--- config.mk ---
export PLATFORM = asap7
export DESIGN_NAME = noc_mux2
export DESIGN_NICKNAME = d
export VERILOG_FILES = /design/src/rtl/noc_pkg.sv /design/src/rtl/noc_mux2_sel.sv /design/src/rtl/noc_mux2.sv
export SDC_FILE = /design/constraint.sdc
export NUM_CORES = 1
export LEC_CHECK = 0
export ABC_AREA = 1
export BUFFER_PORTS_ARGS = -buffer_cell BUFx2_ASAP7_75t_R
export CAP_MARGIN = 10
export CORE_UTILIZATION = 40
export CORNER = TC
export DETAILED_ROUTE_END_ITERATION = 10
export PLACE_DENSITY = 0.66
export SYNTH_ARGS = -nofsm -noshare
export SYNTH_HDL_FRONTEND = slang
export SYNTH_SLANG_ARGS = --single-unit
--- constraint.sdc ---
# times in ps, capacitances in fF
create_clock -name clk -period 340 [get_ports clk]
set_input_delay 17 -clock clk [delete_from_list [all_inputs] [get_ports clk]]
set_output_delay 17 -clock clk [all_outputs]
set_load 5 [all_outputs]
--- src/rtl/noc_pkg.sv ---
// Shared NoC definitions: flit layout, flit type codes and default widths
// used by the router datapath blocks.
package noc_pkg;

    localparam int NOC_TYPE_W    = 3;
    localparam int NOC_PAYLOAD_W = 64;
    localparam int NOC_DATA_W    = NOC_TYPE_W + NOC_PAYLOAD_W;
    localparam int NOC_VCH_W     = 2;
    localparam int NOC_PORT_CNT  = 5;
    localparam int NOC_SEL_W     = NOC_PORT_CNT;

    typedef enum logic [NOC_TYPE_W-1:0] {
        TYPE_NONE = 3'd0,
        TYPE_HEAD = 3'd1,
        TYPE_DATA = 3'd2,
        TYPE_TAIL = 3'd3
    } flit_type_t;

    // Resolved port pick: exactly one member is set.
    typedef struct packed {
        logic pick0;
        logic pick1;
        logic none;
    } sel_dec_t;

    // Builds a flit with the type code in the MSBs above the payload.
    function automatic logic [NOC_DATA_W-1:0] make_flit(input flit_type_t ftype,
                                                        input logic [NOC_PAYLOAD_W-1:0] payload);
        return {ftype, payload};
    endfunction

endpackage

--- src/rtl/noc_mux2_sel.sv ---
// Select decoder for the 2:1 flit mux: resolves the one-hot router port
// select into a single pick, with port 0 winning when both low bits are set.
// Bits above [1:0] address other router ports and do not affect this mux.
module noc_mux2_sel
    import noc_pkg::*;
#(
    parameter int SEL_W = NOC_SEL_W
) (
    input  logic [SEL_W-1:0] sel,
    output sel_dec_t         dec
);

    // Priority resolve: port 0 over port 1, otherwise nothing selected.
    always_comb begin
        dec = '0;
        if (sel[0]) begin
            dec.pick0 = 1'b1;
        end else if (sel[1]) begin
            dec.pick1 = 1'b1;
        end else begin
            dec.none = 1'b1;
        end
    end

    // Upper select bits are consumed here only so they do not dangle.
    if (SEL_W > 2) begin : g_upper
        logic sel_upper_unused;
        assign sel_upper_unused = |sel[SEL_W-1:2];
    end

endmodule

--- src/rtl/noc_mux2.sv ---
// 2:1 NoC flit multiplexer with a registered output (one cycle latency).
// Steers data, valid and VC id of the selected port to the output port.
// Build option NOC_MUX2_IDLE_GATE_EN: when the selected port is not valid
// (or no port is selected) odata/ovch hold their previous value and only
// ovalid drops, so the wide data register does not toggle while idle.
module noc_mux2
    import noc_pkg::*;
#(
    parameter int DATA_W = NOC_DATA_W,
    parameter int VCH_W  = NOC_VCH_W,
    parameter int SEL_W  = NOC_SEL_W
) (
    input  logic              clk,
    input  logic              rst,
    input  logic [DATA_W-1:0] idata_0,
    input  logic              ivalid_0,
    input  logic [VCH_W-1:0]  ivch_0,
    input  logic [DATA_W-1:0] idata_1,
    input  logic              ivalid_1,
    input  logic [VCH_W-1:0]  ivch_1,
    input  logic [SEL_W-1:0]  sel,
    output logic [DATA_W-1:0] odata,
    output logic              ovalid,
    output logic [VCH_W-1:0]  ovch
);

    sel_dec_t          sel_dec;
    logic [DATA_W-1:0] data_nxt;
    logic              valid_nxt;
    logic [VCH_W-1:0]  vch_nxt;

    noc_mux2_sel #(
        .SEL_W (SEL_W)
    ) u_sel (
        .sel (sel),
        .dec (sel_dec)
    );

    // Steer the picked port; an unselected output is all zero.
    always_comb begin
        data_nxt  = '0;
        valid_nxt = 1'b0;
        vch_nxt   = '0;
        if (!sel_dec.none) begin
            if (sel_dec.pick0) begin
                data_nxt  = idata_0;
                valid_nxt = ivalid_0;
                vch_nxt   = ivch_0;
            end else begin
                data_nxt  = idata_1;
                valid_nxt = ivalid_1;
                vch_nxt   = ivch_1;
            end
        end
    end

    // Output register; reset clears it, nothing else holds state.
    always_ff @(posedge clk or posedge rst) begin
        if (rst) begin
            odata  <= '0;
            ovalid <= 1'b0;
            ovch   <= '0;
        end else begin
            ovalid <= valid_nxt;
`ifdef NOC_MUX2_IDLE_GATE_EN
            if (valid_nxt) begin
                odata <= data_nxt;
                ovch  <= vch_nxt;
            end
`else
            odata <= data_nxt;
            ovch  <= vch_nxt;
`endif
        end
    end

endmodule

==> impl_metrics.yaml <==
clock_tree:
  cts_root_buffer: "BUFx4"
  clkSinkCount: 70
  cts_tree: "done"
  numCtsBuffers: 9
  cts.clk_slew.worst_paths_ps: 23
  post-cts-setup-buffers: 0
  clock_path_buffers: 2
  htreeDepth: 3
  cts_resized: 0
die:
  die_h_um: 14.5
  initial_core_util: 0.404
  fp-row-count: 46
  ios: 217
  dieArea_um2: 210
  core_area_um2: 155
  dieWidth_um: 14.5
detailed_routing:
  num_vias: 5488
  routed_wl_um: 1660
  wl_per_cell_um: 1.61
  first_pass_iters: 4
  via_per_inst: 5.31
  drc: 0
  final_antenna_net_count: 0
  drtIter0Drc: 64
outcome:
  outcome: "finished, final reports clean"
timing:
  finalMaxSlewViolations: 0
  setup_viol: 0
  finalSetupTns_ps: 0
  max_freq_mhz: 5440
  period_needed_ps: 184
  tightest_slew_ps: 193
  rsz0062_at_grt: "no"
  timing.final.crit_share: 0.540
  postLayoutSetupSlackWorst_ps: 156
  hold_viol: 0
  slew_headroom: 0.396
setup_path:
  crit_path_end_kind: "output pin"
  worstSetupPathType: "register to output pin"
  cp-start-kind: "register"
  crit_slowest_cell: "DFFASRHQNx1"
  crit_fanout: 1
  worstPathArrival_ps: 167
  crit_path_cell_trace: "INVx1, BUFx2"
  path_delay_family: "flip-flops"
  cpPeakStageDelay_ps: 61
  cp.required_ps: 323
  critPathBufInv: 2
synthesis:
  synthSimpleGateAreaFrac: 0.326
  netlist_instances: 376
  yosys_most_used_dff: "DFFASRHQNx1"
  avgSynthCellArea_um2: 0.166
  synthXorXnorAreaFrac: 0
  synthDistinctLibCells: 9
  async_flop_share: 1.00
  synthAdderAreaFrac: 0
  synth-compound-area-share: 0.131
  synth_top_cell_area_share: 0.424
  synth_comb_area_leader: "simple AND/OR/NAND/NOR gates"
  synth-seq-cells: 70
  ys_seq_area_frac: 0.424
  yosysWarnings: 1
  synthTopCellsByArea: "DFFASRHQNx1 42%, NOR2x2 33%, AOI21x1 13%, INVx1 5.0%, BUFx12f 3.4%"
  synth_common_cells: "140 x NOR2x2, 71 x INVx1, 70 x AOI21x1, 70 x DFFASRHQNx1"
  syn_area_um2: 62.5
  synth_most_common_cell: "NOR2x2"
  synth.largest_area_cell: "DFFASRHQNx1"
placement:
  port_buffers: 213
  gp_congestion: 0.549
  pre_cts_ws_ps: 121
  detailedPlacementHpwl_um: 1020
final_layout:
  num-nets-final: 1084
  n_fill_cell: 686
  diodes: 0
  area_delta_synth_final_pct: 66.0
  utilization: 0.670
  drive_gt1_frac: 0.703
worst_hold_path:
  hp-class: "primary input to register"
pwr:
  pwr-share-seq: 0.324
  pwr-share-clk: 0.283
  power_uw: 680
  p_int_uw: 443
  p_sw_uw: 237
  pwr_density_cell_nw_per_um2: 6560
  switching_share: 0.349
  pwr-share-comb: 0.393
  p_leak_nw: 70.8
  ir_drop_uv: 2660
grt:
  gr-total-overflow: 0
  grt_pass1_vias: 5220
  grt_max_degree: 71
  grt_pass1_wl_um: 2380
  grtUsageTotal: 0.0888
flow_run:
  drv_cap: 0
layout make-up:
type                            instances  area [µm²]  share of cell area
Clock buffer                           15        1.95              0.0188
Clock inverter                          1      0.0729            0.000703
Inverter                               72        3.56              0.0343
Multi-Input combinational cell        210        28.6               0.275
Sequential cell                        70        26.5               0.256
Tap cell                               92        2.68              0.0259
Tie cell                               70        3.06              0.0295
Timing Repair Buffer                  504        37.3               0.360
metrics by stage:
| step | hold slack (ps) | cells | area, µm² |
|---|---|---|---|
| after global placement | 44.4 | 736 | 81.2 |
| after CTS | -25.7 | 905 | 94.3 |
| after global routing | 5.49 | 1034 | 104 |
| after detailed placement | 44.7 | 736 | 81.2 |
| final | 8.77 | 1034 | 104 |
| after floorplan | 24.2 | 445 | 65.5 |
registers in the layout, indices dropped and copies added (netlist names):
register and flops:
ovch 2, ovalid 1, odata 67
routing by layer:
layer	GRT usage	vias to the layer above	wire [µm]
M6	0	2	0
M3	0.174	366	849
M7	0	-	0
M1	-	2157	-
M2	0.173	2842	487
M5	0.0460	2	121
M4	0.0441	119	206
path summary, 6_finish.rpt:
kind                                     start                   to  slack (ps)  depth (start not counted)
min in group asynchronous                  rst   odata[3]$_DFF_PP0_          15                          4
min                                  ivch_1[1]    ovch[1]$_DFF_PP0_           9                          5
max in group asynchronous                  rst  odata[27]$_DFF_PP0_         201                          5
max                        odata[57]$_DFF_PP0_            odata[57]         156                          2
power groups by stage:
stage / clock (mW) / combinational [mW] / sequential (mW)
finish: 0.192 / 0.267 / 0.221
global route: 0.203 / 0.279 / 0.222
CTS: 0.195 / 0.238 / 0.221
detailed placement: 0 / 0.204 / 0.226
global placement: 0 / 0.202 / 0.226
floorplan: 0 / 0.142 / 0.226
cell usage in the layout (no fill, tap or decap):
master / netlist / layout
INVx1: 71 / 70
AOI21x1: 70 / 70
BUFx6f: 7 / 7
TIEHIx1: 1 / 70
INVx3: 0 / 1
INVx2: 0 / 1
DFFASRHQNx1: 70 / 70
BUFx3: 8 / 4
BUFx4: 0 / 9
BUFx8: 0 / 2
NOR2x2: 140 / 140
BUFx2: 0 / 494
BUFx10: 0 / 3
CKINVDCx16: 1 / 1
tightest hold or removal path: cells and delay by family:
| kind | cells | cell delay, ps |
|---|---|---|
| simple gates | 1 | 9 |
| buf+inv | 3 | 50 |
| compound gates | 1 | 12 |
what timing repair did:
action / CTS / global route
hold buffers: 153 / 129
setup endpoints to repair: 0 / 0
endpoints found under the hold margin: 103 / 103
kinds of logic after synthesis:
family	Yosys count
simple gates	140
other cells	1
compound gates	70
buf+inv	95
flops	70
(Power assumes the default switching activity.)
